--- config.mk ---
export PLATFORM = asap7
export DESIGN_NAME = imem_loader
export DESIGN_NICKNAME = d
export VERILOG_FILES = /design/src/rtl/mips_pkg.sv /design/src/rtl/imem_byte_packer.sv /design/src/rtl/imem_loader.sv
export SDC_FILE = /design/constraint.sdc
export NUM_CORES = 1
export LEC_CHECK = 0
export BUFFER_PORTS_ARGS = -buffer_cell BUFx2_ASAP7_75t_R
export CAP_MARGIN = 25
export CORE_AREA = 1 1 8.1 15.2
export CORNER = TC
export DETAILED_ROUTE_END_ITERATION = 7
export DIE_AREA = 0 0 9.1 16.2
export GPL_TIMING_DRIVEN = 1
export PLACE_DENSITY_LB_ADDON = 0.15
export SYNTH_ARGS = -nofsm -noshare
export SYNTH_HDL_FRONTEND = slang
export SYNTH_SLANG_ARGS = --single-unit
--- constraint.sdc ---
# times in ps, capacitances in fF
create_clock -name i_clk -period 630 [get_ports i_clk]
set_clock_uncertainty 5 [all_clocks]
set_input_delay 63 -clock i_clk [delete_from_list [all_inputs] [get_ports i_clk]]
set_output_delay 63 -clock i_clk [all_outputs]
set_load 3 [all_outputs]
--- src/rtl/mips_pkg.sv ---
// ----------------------------------------------------------------------------
// mips_pkg
// Shared definitions for the instruction-memory boot loader.
//   IMEM_AW        : instruction-memory word-address width (matches 10-bit PC count)
//   WORD_W         : instruction word width
//   loader_state_e : boot-loader FSM state encoding
// ----------------------------------------------------------------------------
package mips_pkg;

    localparam int unsigned IMEM_AW = 10;
    localparam int unsigned WORD_W  = 32;

    typedef enum logic [2:0] {
        StIdle,
        StLenHi,
        StLenLo,
        StData,
        StChk,
        StDone,
        StErr
    } loader_state_e;

endpackage

--- src/rtl/imem_byte_packer.sv ---
// ----------------------------------------------------------------------------
// imem_byte_packer
// Packs a stream of bytes big-endian into 32-bit words (byte 0 -> bits [31:24]).
// Ports:
//   i_clk, i_reset   : clock, asynchronous active-low reset
//   i_clear          : synchronous clear of byte index, shift register and strobe
//   i_byte_valid     : a byte is consumed this cycle
//   i_byte_data      : byte being consumed
//   o_byte_last      : combinational; the byte consumed this cycle completes a word
//   o_word_valid     : registered; a complete word sits in o_word this cycle
//   o_word           : shift register contents (complete word when o_word_valid)
// ----------------------------------------------------------------------------
module imem_byte_packer
    import mips_pkg::*;
(
    input  logic              i_clk,
    input  logic              i_reset,
    input  logic              i_clear,
    input  logic              i_byte_valid,
    input  logic [7:0]        i_byte_data,
    output logic              o_byte_last,
    output logic              o_word_valid,
    output logic [WORD_W-1:0] o_word
);

    logic [1:0]        r_idx;
    logic [WORD_W-1:0] r_shift;
    logic              r_word_valid;

    assign o_byte_last  = i_byte_valid && (r_idx == 2'd3);
    assign o_word_valid = r_word_valid;
    assign o_word       = r_shift;

    always_ff @(posedge i_clk or negedge i_reset) begin
        if (!i_reset) begin
            r_idx        <= 2'd0;
            r_shift      <= '0;
            r_word_valid <= 1'b0;
        end else if (i_clear) begin
            r_idx        <= 2'd0;
            r_shift      <= '0;
            r_word_valid <= 1'b0;
        end else begin
            // Strobe lags the 4th byte by one cycle, when the word is fully shifted in.
            r_word_valid <= o_byte_last;
            if (i_byte_valid) begin
                r_idx   <= r_idx + 2'd1;
                r_shift <= {r_shift[WORD_W-9:0], i_byte_data};
            end
        end
    end

endmodule

--- src/rtl/imem_loader.sv ---
// ----------------------------------------------------------------------------
// imem_loader
// Boot-time writer for the instruction memory. Receives a frame over a byte
// valid/ready handshake: LEN_HI, LEN_LO (word count N), 4*N data bytes packed
// big-endian into words written to addresses 0..N-1. Holds the CPU until the
// image is fully written.
// Optional feature macro: CHECKSUM_EN -- a trailing byte equal to the XOR of all
// data bytes must follow the data; mismatch ends in the error state.
// Ports:
//   i_clk, i_reset   : clock, asynchronous active-low reset
//   i_start          : 1-cycle pulse starting a load (honoured in idle/done/error)
//   i_byte_valid     : host byte available
//   i_byte_data      : host byte
//   o_byte_ready     : loader accepts a byte (transfer = valid & ready)
//   o_imem_we        : 1-cycle instruction-memory write strobe
//   o_imem_addr      : word address for o_imem_we
//   o_imem_wdata     : word for o_imem_we
//   o_cpu_hold       : 1 = CPU pipeline held
//   o_load_done      : image written successfully (level)
//   o_load_err       : length or checksum failure (level)
//   o_word_count     : words written in the current load
// ----------------------------------------------------------------------------
module imem_loader
    import mips_pkg::*;
#(
    parameter int unsigned ADDR_W    = IMEM_AW,
    parameter bit          BOOT_HOLD = 1'b1
) (
    input  logic              i_clk,
    input  logic              i_reset,
    input  logic              i_start,
    input  logic              i_byte_valid,
    input  logic [7:0]        i_byte_data,
    output logic              o_byte_ready,
    output logic              o_imem_we,
    output logic [ADDR_W-1:0] o_imem_addr,
    output logic [WORD_W-1:0] o_imem_wdata,
    output logic              o_cpu_hold,
    output logic              o_load_done,
    output logic              o_load_err,
    output logic [ADDR_W:0]   o_word_count
);

    // Image length limit; derived from the address width, never overridden.
    localparam int unsigned     DEPTH  = 1 << ADDR_W;
    localparam logic [ADDR_W:0] CntOne = 1;

    loader_state_e     r_state;
    loader_state_e     w_state_next;
    logic [7:0]        r_len_hi;
    logic [ADDR_W:0]   r_len;
    logic [ADDR_W:0]   r_count;
    logic [15:0]       w_len;
    logic              w_len_ok;
    logic              w_clear;
    logic              w_pack_valid;
    logic              w_byte_last;
    logic              w_word_valid;
    logic              w_last_word;
    logic [WORD_W-1:0] w_word;

`ifdef CHECKSUM_EN
    logic [7:0]        r_csum;
`endif

    // Length as seen while LEN_LO is on the bus.
    assign w_len    = {r_len_hi, i_byte_data};
    assign w_len_ok = (w_len != 16'd0) && (32'(w_len) <= DEPTH);

    assign o_byte_ready = (r_state == StLenHi) || (r_state == StLenLo) ||
                          (r_state == StData)  || (r_state == StChk);

    assign w_pack_valid = (r_state == StData) && i_byte_valid;

    // r_count still holds the index of the word being assembled: the previous
    // word's increment lands at least two cycles before the next 4th byte.
    assign w_last_word = w_byte_last && ((r_count + CntOne) == r_len);

    imem_byte_packer u_packer (
        .i_clk        (i_clk),
        .i_reset      (i_reset),
        .i_clear      (w_clear),
        .i_byte_valid (w_pack_valid),
        .i_byte_data  (i_byte_data),
        .o_byte_last  (w_byte_last),
        .o_word_valid (w_word_valid),
        .o_word       (w_word)
    );

    // Next-state logic.
    always_comb begin
        w_state_next = r_state;
        w_clear      = 1'b0;
        unique case (r_state)
            StIdle, StDone, StErr: begin
                if (i_start) begin
                    w_state_next = StLenHi;
                    w_clear      = 1'b1;
                end
            end
            StLenHi: begin
                if (i_byte_valid) begin
                    w_state_next = StLenLo;
                end
            end
            StLenLo: begin
                if (i_byte_valid) begin
                    w_state_next = w_len_ok ? StData : StErr;
                end
            end
            StData: begin
                if (w_last_word) begin
`ifdef CHECKSUM_EN
                    w_state_next = StChk;
`else
                    w_state_next = StDone;
`endif
                end
            end
`ifdef CHECKSUM_EN
            StChk: begin
                if (i_byte_valid) begin
                    w_state_next = (i_byte_data == r_csum) ? StDone : StErr;
                end
            end
`endif
            default: begin
                w_state_next = StErr;
            end
        endcase
    end

    always_ff @(posedge i_clk or negedge i_reset) begin
        if (!i_reset) begin
            r_state <= StIdle;
        end else begin
            r_state <= w_state_next;
        end
    end

    always_ff @(posedge i_clk or negedge i_reset) begin
        if (!i_reset) begin
            r_len_hi <= 8'd0;
            r_len    <= '0;
        end else begin
            if ((r_state == StLenHi) && i_byte_valid) begin
                r_len_hi <= i_byte_data;
            end
            if ((r_state == StLenLo) && i_byte_valid) begin
                r_len <= w_len[ADDR_W:0];
            end
        end
    end

    // Word counter doubles as the write address; it advances as each write fires.
    always_ff @(posedge i_clk or negedge i_reset) begin
        if (!i_reset) begin
            r_count <= '0;
        end else if (w_clear) begin
            r_count <= '0;
        end else if (w_word_valid) begin
            r_count <= r_count + CntOne;
        end
    end

`ifdef CHECKSUM_EN
    always_ff @(posedge i_clk or negedge i_reset) begin
        if (!i_reset) begin
            r_csum <= 8'd0;
        end else if (w_clear) begin
            r_csum <= 8'd0;
        end else if (w_pack_valid) begin
            r_csum <= r_csum ^ i_byte_data;
        end
    end
`endif

    assign o_imem_we    = w_word_valid;
    assign o_imem_addr  = r_count[ADDR_W-1:0];
    assign o_imem_wdata = w_word;
    assign o_word_count = r_count;

    // DONE is entered while the final write is still on the bus; completion and
    // CPU release wait one more cycle so release always follows that write.
    assign o_load_done = (r_state == StDone) && !w_word_valid;
    assign o_load_err  = (r_state == StErr);

    always_comb begin
        o_cpu_hold = 1'b1;
        if (r_state == StIdle) begin
            o_cpu_hold = BOOT_HOLD;
        end else if (r_state == StDone) begin
            o_cpu_hold = w_word_valid;
        end
    end

endmodule

-- Word-level counts from Yosys, hierarchy flattened
Cells that the tools add are included.
Widths: inputs -> output; s select.
- logic and storage cells: 56
- register bits after elaboration: 68
- add/sub/neg operators: 2
- reductions and logical operators: 17
- equality and inequality tests: 12
- muxes and demuxes: 17
- order comparisons: 1
- operators with widths (kind ; count):
    $mux 32 ; 2
    $mux 11 ; 2
    $le 16x11->1 const B ; 1
    $reduce_bool 16->1 ; 1
    $mux 3 ; 5
    $pmux 3 s4 ; 1
    $add 11x1->11 const B ; 1
    $eq 11x11->1 ; 1
    $eq 3x3->1 const B ; 3
    $ne 2x2->1 const B ; 4
    $logic_and 1x1->1 ; 7
    $eq 3x2->1 const B ; 2
    $mux 1 ; 5
    $mux 2 ; 2
    $reduce_and 4->1 ; 1
    $reduce_bool 2->1 ; 2
    $eq 3x1->1 const B ; 1
    $logic_not 3->1 ; 1
    $logic_or 1x1->1 ; 3
    $reduce_or 3->1 ; 1
    $add 2x1->2 const B ; 1
    $eq 2x2->1 const B ; 1
    $logic_not 1->1 ; 1

-- Depth between registers and ports, before layout
Gate-level depths: netlist of run 1.
- depth in word-level cells: 6
- gate-level depth with buffers: 9

-- Hierarchy
Synthesis of run 1 repeated with hierarchy kept, for this count alone.
- cell total of the unflattened synthesis: 372
- area, all modules: 54.063 µm²
- by module, submodules not included (module ; cells an instance ; area an instance (µm²) ; times used ; sequential area each (µm²)):
    imem_loader ; 220 ; 30.283 ; 1 ; 12.510
    imem_byte_packer ; 152 ; 23.780 ; 1 ; 13.268

-- Worst setup path before layout of run 1
OpenSTA, ideal clock, no wires.
- path type: flip-flop to flip-flop
- from: reg r_count[2], in the netlist o_word_count[2]
- to: reg r_state[1]
- path slack: 270.3 ps
- buffers on the path: 1
- period minus slack after synthesis: 359.7 ps
- stages on the path, launching flop included: 9
- library setup time: 8.6 ps
- arrival time: 346.0 ps
- cells stage by stage: DFFASRHQNx1 OR5x1 BUFx3 NOR3x1 XNOR2x2 AO21x1 OR5x1 AND2x4 AO221x2
- cells in the longest elaborated chain, start to end: 5
- ends and longest elaborated chain (element ; line ; source):
    start, declared ; imem_loader.sv:52 ; logic [ADDR_W:0] r_count;
    start signal, assigned ; imem_loader.sv:162 ; r_count <= r_count + CntOne;
    $add 11x1->11 ; imem_loader.sv:77 ; assign w_last_word = w_byte_last && ((r_count + CntOne) == r_len);
    $eq 11x11->1 ; imem_loader.sv:77 ;
    $logic_and 1x1->1 ; imem_loader.sv:77 ;
    $ne 2x2->1 (no source line) ; n/a ;
    $reduce_and 4->1 (no source line) ; n/a ;
    end signal, assigned ; imem_loader.sv:135 ; r_state <= StIdle;
    end signal, assigned ; imem_loader.sv:137 ; r_state <= w_state_next;
    end, declared ; imem_loader.sv:48 ; loader_state_e r_state;
Every way passes these cells.
A chain may end at the register's enable or synchronous reset.

-- Final worst setup path of run 1
- from: reg r_count[0], in the netlist o_word_count[0]
- to: reg r_state[1]
The elaborated chain is that of the path after synthesis.

==> results of run 1 <==
-- worst min path at each step --
stage | start | to | slack [ps] | depth (start not counted)
floorplan | i_reset | o_word_count[0]$_DFFE_PN0P_ | 37 | 0
global placement | u_packer.r_idx[1]$_DFFE_PN0P_ | u_packer.o_word_valid$_DFF_PN0_ | 67 | 2
detailed placement | u_packer.r_idx[1]$_DFFE_PN0P_ | u_packer.o_word_valid$_DFF_PN0_ | 70 | 2
CTS | i_byte_data[3] | r_len_hi[3]$_DFFE_PN0P_ | 19 | 2
global route | i_byte_data[3] | r_len_hi[3]$_DFFE_PN0P_ | 17 | 2
finish | i_byte_data[1] | r_len[1]$_DFFE_PN0P_ | 21 | 2
-- cell usage after synthesis --
library cell	count	area [um^2]
AND2x2	3	0.2624
AND2x4	1	0.1458
AND2x6	1	0.1750
AND3x1	11	0.9623
AND4x1	3	0.3062
AND5x1	1	0.1166
AO21x1	27	2.362
AO221x2	1	0.1604
AO222x2	1	0.1750
AO22x1	1	0.1312
AO32x1	2	0.2333
AOI211x1	1	0.1750
AOI21x1	3	0.3499
AOI22x1	1	0.1458
BUFx2	30	2.187
BUFx3	2	0.1750
BUFx4f	1	0.1166
BUFx6f	1	0.1458
DFFASRHQNx1	68	25.78
INVx1	57	2.493
NAND2x1	51	4.461
NAND3x1	1	0.1604
NOR2x1	17	1.487
NOR3x1	1	0.1604
OA211x2	37	4.316
OA21x2	7	0.7144
OAI21x1	3	0.3499
OAI22x1	1	0.1458
OR2x2	11	0.9623
OR3x1	11	0.9623
OR4x1	4	0.4082
OR5x1	4	0.4666
TIEHIx1	1	0.04374
XNOR2x2	13	2.085
XOR2x2	3	0.4811
-- layer usage --
metal / share of wire / GRT usage
M2: 0.33 / 0.1760
M3: 0.54 / 0.1896
M4: 0.087 / 0.02901
M5: 0.036 / 0.03326
M6: 0 / 0
M7: 0 / 0
-- area by class of cell --
type                    instances  area share
repair buffers                 71     0.08132
inverters                      57     0.03895
well taps                     104     0.04738
multi-input cells             221      0.3572
clock buffers                  13     0.02210
clock inverters                 3    0.003872
tie cells                      68     0.04647
flip-flops and latches         68      0.4027
-- logic make-up after synthesis --
family	after synthesis	share of synthesized area
other	1	0.0008130
flip-flops	68	0.4791
AO/OA/AOI/OAI	85	0.1721
buffers and inverters	91	0.09512
XOR/XNOR	16	0.04770
AND/OR/NAND/NOR	120	0.2051
-- worst register-to-register path, delay by kind of cell (launching register included) --
kind | cells | stage delay [ps]
AOI/OAI and AO/OA | 3 | 92
and+or+nand+nor | 4 | 232
DFF | 1 | 89
-- power by group through the flow --
| stage | Sequential [uW] | Clock [uW] | Combinational [uW] |
|---|---|---|---|
| floorplan | 216 | 0 | 258 |
| global route | 230 | 92.0 | 311 |
| finish | 227 | 86.8 | 297 |
| detailed placement | 230 | 0 | 296 |
| global placement | 230 | 0 | 293 |
| CTS | 227 | 87.4 | 297 |
-- state kept, by name (all words and copies together) (netlist names) --
register               flops
o_word_count              11
u_packer.o_word_valid      1
u_packer.r_idx             2
r_len                     11
r_state                    3
u_packer.o_word           32
r_len_hi                   8
-- per-stage QoR --
stage | utilization | cells
after floorplan | - | 448
after global placement | 0.6277 | 589
after detailed placement | 0.6277 | 589
after CTS | 0.6445 | 605
after global routing | 0.6445 | 605
final | 0.6445 | 605
==> results.md, run 1 <==
- FF-to-FF Start: o_word_count[0]$_DFFE_PN0P_
- Syn. warnings: 1
- Initial DRT Pass Iterations: 4
- Post-Layout Inst Area: ~64 um^2
- Wl on M2: 339 um
- Startpoint types: flop
- Die X-Extent: about 9.1 um
- Peak Freq: roughly 2.4 GHz
- M4 wire len: 89 um
- Final HPWL DP: 735.6 um
- CP dominant cell by count: OR5x1
- Routed vias: 3724
- Worst Path Arrival: about 480 ps
- Worst Setup End Kind: flop
- Avg Synthesized Cell Area: 0.1412 um^2
- Final net count: ~510
- Final worst setup slack: between 200 and 250 ps
- Synthesized area: about 54 um^2
- Register area: ~26 um^2
- CTS Root Cell: BUFx4
- Most frequent cells in the layout: 71 x BUFx2, 68 x DFFASRHQNx1, 68 x TIEHIx1
- Switch Pwr: 237.8 uW
- Commonest non-fill, non-tap cell in the layout: BUFx2
- R2R setup slack: approximately 210 ps
- Max-cap violations: 0
- Sequential fraction of the synthesis area: 0.4791
- # setup viols final: 0
- Clock power frac: 0.142
- Synth Register Bits: 68
- Cell chain of the critical path: OR5x1 > OR5x1 > OA211x2 > AO21x1 > OR5x1 > AND2x4 > AO221x2
- Initial Utilization: 0.5417
- Static Leak: 0.04107 uW
- Final ANT Viol Nets: 0
- Setup WS pre-CTS: ~210 ps
- R2R cell count: 7
- Total power: about 610 uW
- Largest net degree at the start of global routing: 69
- Cell Area, Placed: around 62 um^2
- Sw frac: 0.3893
- Share of layout cells above drive strength 1: 0.3293
- WP depth: 7
- Die height: around 16 um
- N_diodes: 0
- Post-Synthesis Cells: 381
- Resized cells post-CTS: 0
- Crit-path leading delay family: simple AND/OR/NAND/NOR gates
- Std-Cell Core Area: ~99 um^2
- Worst hold path type: input pin to flop
- Worst setup endpoint: r_state[1]$_DFFE_PN0P_
- CP startpoint: o_word_count[0]$_DFFE_PN0P_
- H-tree depth: 3
- Buf+Inv Stages, Crit Path: 0
- Critical path class: flop to flop
- Crit path max-delay cell type: OR5x1
- Avg WL per Cell: about 1.7 um
- Cts bufs inserted: 9
- Global Route Usage Sum: 0.08786
- Die ar.: 147.4 um^2
- Slew Limit Fails: 0
- DRC Markers: 0
- Setup Buffers After CTS: 0
- Synth unique cells: 35
- Hold_ws: roughly 21 ps
- Combinational cell fraction of total power: 0.486
- Clk slew on worst S/H paths: between 20 and 25 ps
- Crit-path max FO: 12
- Peak VDD IR: approximately 2100 uV
- Worst-Skew Late Latency: 62 ps
- Buffers on Ports: 69
- Max_slew headroom: 0.1660
- Reg power frac: 0.372
- Hold buffer count at CTS: 0
- Worst-margin pin slew: ~270 ps
- CP peak stage delay: 90 ps
- Clock buffer depth: 2
- Final setup TNS: 0 ps
- Area of the multi-input gates: between 20 and 25 um^2
- GRT overflow: 0
- M3 Wirelength: ~550 um
- Routability cong.: 0.5506
- TritonCTS Sinks: between 60 and 70
- Vias per cell: 6.155
- RSZ-0062 raised after global routing: no
- Synth-to-Final Area Change: 18.97%
- Outcome: finished clean
- # IOs: 70
- Power density cells: 9545 nW/um^2
- Num rows: 52
- Fin crit period: between 400 and 500 ps
- Final Hold Viols: 0
- Routed Wire Length: just over 1000 um
- Crit share post-route: 0.6737
- Reg2Reg Capture Point: r_state[1]$_DFFE_PN0P_
- Req. time, crit path: approximately 680 ps
- Global-route wire length before repair: ~1600 um
- Number of fill cells: between 500 and 600
- Initial DRC Count: 58
- Via count of the first global-routing pass: 3454
- CTS tree: built
- Internal power: roughly 370 uW
Power figures use the tool's default switching activity.
==> run 2: changes to the inputs <==
--- a/config.mk
+++ b/config.mk
@@ -5,12 +5,13 @@
 export SDC_FILE = /design/constraint.sdc
 export NUM_CORES = 1
 export LEC_CHECK = 0
+export ABC_AREA = 1
 export BUFFER_PORTS_ARGS = -buffer_cell BUFx2_ASAP7_75t_R
 export CAP_MARGIN = 25
-export CORE_AREA = 1 1 8.1 15.2
+export CORE_AREA = 1 1 8.3 15.7
 export CORNER = TC
 export DETAILED_ROUTE_END_ITERATION = 7
-export DIE_AREA = 0 0 9.1 16.2
+export DIE_AREA = 0 0 9.3 16.7
 export GPL_TIMING_DRIVEN = 1
 export PLACE_DENSITY_LB_ADDON = 0.15
 export SYNTH_ARGS = -nofsm -noshare
==> constraint.sdc (replaced) <==
# times in ps, capacitances in fF
create_clock -name i_clk -period 380 [get_ports i_clk]
set_clock_uncertainty 5 [all_clocks]
set_input_delay 38 -clock i_clk [delete_from_list [all_inputs] [get_ports i_clk]]
set_output_delay 38 -clock i_clk [all_outputs]
set_load 3 [all_outputs]
==> run 2 against run 1 <==
Compared with the run above: non-clock buffer count grew 13; clock-buffer cell count shrank 4; sequential power grew 22%; global-route usage shrank 0.38 points; sequential cell count is the same; sequential share of layout area shrank 0.81 points; hold slack lost 20 ps; critical path depth grew 2; combinational power grew 21%; synthesized cell count shrank 0.52%; wire length shrank 0.49%; cell count grew 4.0%; critical endpoint is now u_packer.o_word[2]$_DFFE_PN0P_.
==> results.md, run 2 <==
- Req. time, crit path: 419 ps (was 681 ps)
- CTS tree: built (unchanged)
- Vias per cell: 5.949 (was 6.155)
- TritonCTS Sinks: 68 (unchanged)
- Initial DRC Count: 94 (was 58)
- Ys flop type: DFFASRHQNx1 (unchanged)
- H-tree depth: 3 (unchanged)
- Post-Synthesis Cells: 379 (was 381)
- Global Route Usage Sum: 0.08404 (was 0.08786)
- Worst Setup End Kind: flop (unchanged)
- # setup viols final: 0 (unchanged)
- Global-route wire length before repair: 1675 um (was 1624 um)
- Area of the multi-input gates: 21.84 um^2 (was 22.86 um^2)
- Max-cap violations: 0 (unchanged)
- Sequential fraction of the synthesis area: 0.4836 (was 0.4791)
- DRC Markers: 0 (unchanged)
- Worst hold path type: input pin to asynchronous set/reset pin (was input pin to flop)
- Most frequent cells in the layout: 79 x INVx1, 78 x BUFx2, 68 x DFFASRHQNx1, 68 x TIEHIx1, 38 x NOR2x1 (was 71 x BUFx2, 68 x DFFASRHQNx1, 68 x TIEHIx1)
- Crit-path leading delay family: simple AND/OR/NAND/NOR gates (unchanged)
- Synth area leaders: DFFASRHQNx1 48%, AO32x1 8.1%, INVx1 6.5%, NOR2x1 6.2%, NAND2x1 4.8% (was DFFASRHQNx1 48%, NAND2x1 8.3%, OA211x2 8.0%, INVx1 4.6%, AO21x1 4.4%)
- Synthesized area: 53.30 um^2 (was 53.80 um^2)
- Largest net degree at the start of global routing: 41 (was 69)
- Initial DRT Pass Iterations: 4 (unchanged)
- Commonest non-fill, non-tap cell in the layout: INVx1 (was BUFx2)
- Startpoint types: flop (unchanged)
- Critical path class: flop to flop (unchanged)
- Slew Limit Fails: 0 (unchanged)
- Num rows: 54 (was 52)
- Static Leak: 0.04323 uW (was 0.04107 uW)
- Routability cong.: 0.5510 (was 0.5506)
- CP dominant cell by count: NOR2x1 (was OR5x1)
- Routed Wire Length: 1014 um (was 1019 um)
- Peak Freq: 2.962 GHz (was 2.356 GHz)
- Most frequent cell after synthesis: INVx1 (was DFFASRHQNx1)
- Synth-to-Final Area Change: 22.54% (was 18.97%)
- Die height: 16.70 um (was 16.20 um)
- Share of the synthesized area in the top cell type: 0.4836 (was 0.4791)
- Die ar.: 155.3 um^2 (was 147.4 um^2)
- Largest family of logic cells by synthesized area: simple AND/OR/NAND/NOR gates (unchanged)
- Worst-margin pin slew: 193.5 ps (was 266.9 ps)
- Cts bufs inserted: 9 (unchanged)
- Final Hold Viols: 0 (unchanged)
- Final setup TNS: 0 ps (unchanged)
- Share of layout cells above drive strength 1: 0.2553 (was 0.3293)
- Final ANT Viol Nets: 0 (unchanged)
- Xor/xnor share of the synthesized area: 0.03638 (was 0.04770)
- Register area: 25.78 um^2 (unchanged)
- Cell chain of the critical path: INVx1 > NOR2x1 > NOR2x1 > INVx1 > OA21x2 > AND2x2 > NOR2x1 > BUFx3 > AO32x1 (was OR5x1 > OR5x1 > OA211x2 > AO21x1 > OR5x1 > AND2x4 > AO221x2)
- CTS Root Cell: BUFx4 (unchanged)
- Compound-Gate Fraction of Synth Area: 0.1813 (was 0.1721)
- GRT overflow: 0 (unchanged)
- Yosys top cell by area: DFFASRHQNx1 (unchanged)
- Final HPWL DP: 744.1 um (was 735.6 um)
- Hold_ws: 0.3221 ps (was 20.57 ps)
- Synth cell count leaders: 79 x INVx1, 68 x DFFASRHQNx1, 38 x NOR2x1, 37 x AO32x1, 29 x NAND2x1 (was 68 x DFFASRHQNx1, 57 x INVx1, 51 x NAND2x1, 37 x OA211x2, 30 x BUFx2)
- Crit-path max FO: 32 (was 12)
- Buf+Inv Stages, Crit Path: 3 (was 0)
- Die X-Extent: 9.300 um (was 9.100 um)
- Peak VDD IR: 2817 uV (was 2113 uV)
- Adder-cell share of the synthesized area: 0 (unchanged)
- Std-Cell Core Area: 105.5 um^2 (was 99.32 um^2)
- Simple-gate share of the synthesized area: 0.1920 (was 0.2051)
- # IOs: 70 (unchanged)
- Buffers on Ports: 69 (unchanged)
- Worst Path Arrival: 376 ps (was 476 ps)
- Asr flop ratio synth: 1.000 (unchanged)
- Final net count: 529 (was 508)
- CP peak stage delay: 76 ps (was 90 ps)
- Clock buffer depth: 2 (unchanged)
- Avg Synthesized Cell Area: 0.1406 um^2 (was 0.1412 um^2)
- Resized cells post-CTS: 0 (unchanged)
- Syn. warnings: 1 (unchanged)
- Max reg flops: 32 (unchanged)
- Worst-Skew Late Latency: 63 ps (was 62 ps)
- Via count of the first global-routing pass: 3529 (was 3454)
- Outcome: finished clean (unchanged)
- Max_slew headroom: 0.3952 (was 0.1660)
- Initial Utilization: 0.5052 (was 0.5417)
- Avg WL per Cell: 1.612 um (was 1.684 um)
- Crit share post-route: 0.8884 (was 0.6737)
- Clk slew on worst S/H paths: 22 ps (about the same)
- Crit path max-delay cell type: DFFASRHQNx1 (was OR5x1)
- N_diodes: 0 (unchanged)
- Setup Buffers After CTS: 0 (unchanged)
- Synth Register Bits: 68 (unchanged)
- Power density cells: 11710 nW/um^2 (was 9545 nW/um^2)
- RSZ-0062 raised after global routing: no (unchanged)
- Fin crit period: 337.6 ps (was 424.5 ps)
- Synth unique cells: 27 (was 35)
- Hold buffer count at CTS: 9 (was 0)
- Routed vias: 3742 (was 3724)
- Number of fill cells: 619 (was 553)
- R2R setup slack: 42 ps (was 206 ps)
## run 2: worst reg2reg max path, delay by kind of cell, from the launching register on
family | cells | stage delay, ps
AND/OR/NAND/NOR | 4 | 88
buffers and inverters | 3 | 84
flip-flops | 1 | 76
AO/OA/AOI/OAI | 2 | 67
## run 2: cell type report
| class | count | share of cell area |
|---|---|---|
| multi-input cells | 201 | 0.3344 |
| clock buffers | 9 | 0.01406 |
| well taps | 108 | 0.04821 |
| inverters | 85 | 0.05960 |
| tie cells | 68 | 0.04554 |
| repair buffers | 84 | 0.09598 |
| flip-flops and latches | 68 | 0.3946 |
| clock inverters | 6 | 0.007589 |
## run 2: logic make-up (layout without fill, tap and decap cells)
group / after synthesis / after routing
compound gates: 87 / 87
other cells: 1 / 68
flops: 68 / 68
xor+xnor: 12 / 12
simple gates: 102 / 102
buf+inv: 109 / 184
## run 2: power breakdown
part,leakage (uW),switching (uW),total (uW),internal (uW)
clock network,0.00164,78.4,129,50.1
registers,0.0105,36.5,276,239
logic,0.0311,219,360,141
## run 2: routing by layer
metal	vias up	GRT usage	routed length [um]
M7	-	0	0
M1	1433	-	-
M2	2067	0.1789	362
M5	0	0.03476	46
M6	0	0	0
M4	54	0.02254	62
M3	188	0.1748	541
## run 2: path summary, 6_finish.rpt
| path | startpoint | end | cells past startpoint |
|---|---|---|---|
| min in group i_clk | i_byte_data[4] | u_packer.o_word[4]$_DFFE_PN0P_ | 3 |
| hold reg to reg | r_len[8]$_DFFE_PN0P_ | r_len[8]$_DFFE_PN0P_ | 1 |
| setup reg to reg | r_state[1]$_DFFE_PN0P_ | u_packer.o_word[2]$_DFFE_PN0P_ | 9 |
| hold / removal | i_reset | u_packer.o_word[8]$_DFFE_PN0P_ | 1 |
| max in group asynchronous | i_reset | u_packer.o_word[2]$_DFFE_PN0P_ | 2 |
| setup / recovery | r_state[1]$_DFFE_PN0P_ | u_packer.o_word[2]$_DFFE_PN0P_ | 9 |
## run 2: per-stage QoR
stage	total power, uW	cell area, um^2	setup slack, ps	instances	util
finish	764.8	65.32	42.39	629	0.6191
global route	799.0	65.32	25.41	629	0.6191
detailed placement	640.6	63.25	42.66	605	0.5995
global placement	639.2	63.25	46.50	605	0.5995
floorplan	577.3	56.24	49.09	446	-
CTS	769.1	65.32	44.41	629	0.6191
==> run 3: changes to the inputs <==
--- a/config.mk
+++ b/config.mk
@@ -8,12 +8,13 @@
 export ABC_AREA = 1
 export BUFFER_PORTS_ARGS = -buffer_cell BUFx2_ASAP7_75t_R
 export CAP_MARGIN = 25
-export CORE_AREA = 1 1 8.3 15.7
+export CORE_AREA = 1 1 9.3 17.7
 export CORNER = TC
 export DETAILED_ROUTE_END_ITERATION = 7
-export DIE_AREA = 0 0 9.3 16.7
+export DIE_AREA = 0 0 10.3 18.7
 export GPL_TIMING_DRIVEN = 1
 export PLACE_DENSITY_LB_ADDON = 0.15
+export RECOVER_POWER = 25
 export SYNTH_ARGS = -nofsm -noshare
 export SYNTH_HDL_FRONTEND = slang
 export SYNTH_SLANG_ARGS = --single-unit
==> run 3 against run 2 <==
Compared with the run above: core utilization shrank 13 points; combinational power up 2%; critical path type unchanged; cell area increased by 1.2%; total power is 4.0% higher; sequential cell count unchanged; critical endpoint is now u_packer.o_word[27]$_DFFE_PN0P_; via count rose by 0.88%.
==> results.md, run 3 (same netlist as run 2, synthesis figures left out) <==
- Outcome: finished clean (unchanged)
- Combinational cell fraction of total power: 0.460 (was 0.471)
- Initial DRC Count: 93 (was 94)
- Internal power: 453.4 uW (was 430.9 uW)
- # IOs: 70 (unchanged)
- N_diodes: 0 (unchanged)
- Final ANT Viol Nets: 0 (unchanged)
- GRT overflow: 0 (unchanged)
- Gr busiest metal: M3 (was M2)
- Slew Limit Fails: 0 (unchanged)
- Share of layout cells above drive strength 1: 0.2581 (was 0.2553)
- Clock buffer depth: 2 (unchanged)
- Req. time, crit path: 420 ps (was 419 ps)
- Routed Wire Length: 1132 um (was 1014 um)
- Critical path class: flop to flop (unchanged)
- Post-Layout Inst Area: 66.08 um^2 (was 65.32 um^2)
- FF-to-FF Start: r_state[1]$_DFFE_PN0P_ (unchanged)
- Reg power frac: 0.347 (was 0.361)
- Reg2Reg Capture Point: u_packer.o_word[27]$_DFFE_PN0P_ (was u_packer.o_word[2]$_DFFE_PN0P_)
- Buffers on Ports: 69 (unchanged)
- Grt M3 use: 0.1722 (was 0.1748)
- Setup Buffers After CTS: 0 (unchanged)
- Num rows: 61 (was 54)
- Avg WL per Cell: 1.755 um (was 1.612 um)
- Cell chain of the critical path: INVx1 > NOR2x1 > NOR2x1 > INVx1 > OA21x2 > AND2x2 > NOR2x1 > BUFx3 > AO32x1 (unchanged)
- Global-route wire length before repair: 1806 um (was 1675 um)
- Die X-Extent: 10.30 um (was 9.300 um)
- DRC Markers: 0 (unchanged)
- Crit path max-delay cell type: DFFASRHQNx1 (unchanged)
- Switch Pwr: 342.0 uW (was 333.9 uW)
- Final HPWL DP: 861.6 um (was 744.1 um)
- R2R cell count: 9 (unchanged)
- Cts bufs inserted: 9 (unchanged)
- Worst-margin pin slew: 193.0 ps (was 193.5 ps)
- GRT M2 Usage: 0.1384 (was 0.1789)
- Die ar.: 192.6 um^2 (was 155.3 um^2)
- M3 Wirelength: 647 um (was 541 um)
- Worst hold path type: input pin to asynchronous set/reset pin (unchanged)
- Most frequent cells in the layout: 81 x BUFx2, 79 x INVx1, 68 x DFFASRHQNx1, 68 x TIEHIx1, 38 x NOR2x1 (was 79 x INVx1, 78 x BUFx2, 68 x DFFASRHQNx1, 68 x TIEHIx1, 38 x NOR2x1)
- Fin util: 0.4856 (was 0.6191)
- Startpoint types: flop (unchanged)
- M4 wire len: 69 um (was 62 um)
- Final net count: 530 (was 529)
- Worst Setup End Kind: flop (unchanged)
- Commonest non-fill, non-tap cell in the layout: BUFx2 (was INVx1)
- Die height: 18.70 um (was 16.70 um)
- Worst Path Arrival: 382 ps (was 376 ps)
- Crit-path leading delay family: simple AND/OR/NAND/NOR gates (unchanged)
- Peak VDD IR: 2913 uV (was 2817 uV)
- Clk slew on worst S/H paths: 24 ps (was 22 ps)
- CTS tree: built (unchanged)
- Total power: 795.4 uW (was 764.8 uW)
- Fin crit period: 341.7 ps (was 337.6 ps)
- Resized cells post-CTS: 0 (unchanged)
- M4 Resource Use GR: 0.02040 (was 0.02254)
- Final setup TNS: 0 ps (unchanged)
- Peak Freq: 2.927 GHz (was 2.962 GHz)
- R2R setup slack: 38 ps (was 42 ps)
- Cell Area, Placed: 63.66 um^2 (was 63.25 um^2)
- Max reg flops: 32 (unchanged)
- Vias per cell: 5.853 (was 5.949)
- Sw frac: 0.4299 (was 0.4365)
- Initial DRT Pass Iterations: 3 (was 4)
- # setup viols final: 0 (unchanged)
- Routed vias: 3775 (was 3742)
- Largest net degree at the start of global routing: 42 (was 41)
- Buf+Inv Stages, Crit Path: 3 (unchanged)
- CP peak stage delay: 78 ps (was 76 ps)
- RSZ-0062 raised after global routing: no (unchanged)
- Clock power frac: 0.193 (was 0.168)
- Number of fill cells: 752 (was 619)
- Worst-Skew Late Latency: 63 ps (about the same)
- Crit-path max FO: 32 (unchanged)
- Max-cap violations: 0 (unchanged)
- CTS Root Cell: BUFx4 (unchanged)
- Crit share post-route: 0.8991 (was 0.8884)
- Std-Cell Core Area: 136.1 um^2 (was 105.5 um^2)
- Routability cong.: 0.5476 (was 0.5510)
- Synth-to-Final Area Change: 23.96% (was 22.54%)
- Power density cells: 12040 nW/um^2 (was 11710 nW/um^2)
- TritonCTS Sinks: 68 (unchanged)
- H-tree depth: 3 (unchanged)
- Max_slew headroom: 0.3969 (was 0.3952)
- Via count of the first global-routing pass: 3625 (was 3529)
- Wl on M2: 382 um (was 362 um)
- CP dominant cell by count: NOR2x1 (unchanged)
- Final Hold Viols: 0 (unchanged)
- Global Route Usage Sum: 0.07339 (was 0.08404)
- Static Leak: 0.04371 uW (was 0.04323 uW)
- Initial Utilization: 0.3917 (was 0.5052)
## run 3: changes by cell type in the layout (fill, tap and decap cells not counted), sizes merged
cell / delta
BUF: +4
INV: -2
## run 3: final cells by class
type,count,area (um^2),share of cell area
tie cells,68,2.974,0.04501
clock inverters,4,0.3645,0.005516
multi-input cells,201,21.84,0.3305
clock buffers,12,1.400,0.02118
repair buffers,85,6.269,0.09488
inverters,85,3.893,0.05891
flip-flops and latches,68,25.78,0.3901
well taps,122,3.558,0.05384
## run 3: power groups by stage
stage	combinational (uW)	clock [uW]	sequential (uW)
floorplan	300	0	277
global placement	364	0	281
detailed placement	367	0	281
CTS	370	156	276
global route	387	163	279
finish	366	154	276
## run 3: metal layers
layer,share of wire,up-vias
M2,0.34,2118
M6,0,0
M7,0,-
M1,-,1435
M5,0.029,0
M3,0.57,184
M4,0.061,38
## run 3: worst max path at each step
stage / endpoint / cells after the start / startpoint / slack [ps]
after global routing: r_state[2]$_DFFE_PN0P_ / 11 / o_word_count[1]$_DFFE_PN0P_ / 26
after CTS: r_state[0]$_DFFE_PN0P_ / 11 / o_word_count[1]$_DFFE_PN0P_ / 38
after floorplan: r_state[1]$_DFFE_PN0P_ / 12 / o_word_count[0]$_DFFE_PN0P_ / 49
after detailed placement: r_state[1]$_DFFE_PN0P_ / 12 / r_state[1]$_DFFE_PN0P_ / 39
after global placement: r_state[1]$_DFFE_PN0P_ / 12 / r_state[1]$_DFFE_PN0P_ / 45
final: u_packer.o_word[27]$_DFFE_PN0P_ / 9 / r_state[1]$_DFFE_PN0P_ / 38
## run 3: per-stage QoR
stage                     std cells  setup slack [ps]  hold slack, ps
after floorplan                 446             49.09           11.84
after global placement          619             45.02           57.96
after detailed placement        619             38.74           57.22
after CTS                       645             38.48           3.649
after global routing            645             26.42           3.639
final                           645             38.34           1.302
## run 3: worst register-to-register path, delay by kind of cell, from the launching register on
kind | cells | stage delay (ps)
and+or+nand+nor | 4 | 89
buffers and inverters | 3 | 85
DFF | 1 | 78
AOI/OAI and AO/OA | 2 | 67
## run 3: what timing repair did
action                                  CTS  global route
hold buffers                             10             0
endpoints found under the setup margin    0             0
endpoints found under the hold margin    41             0
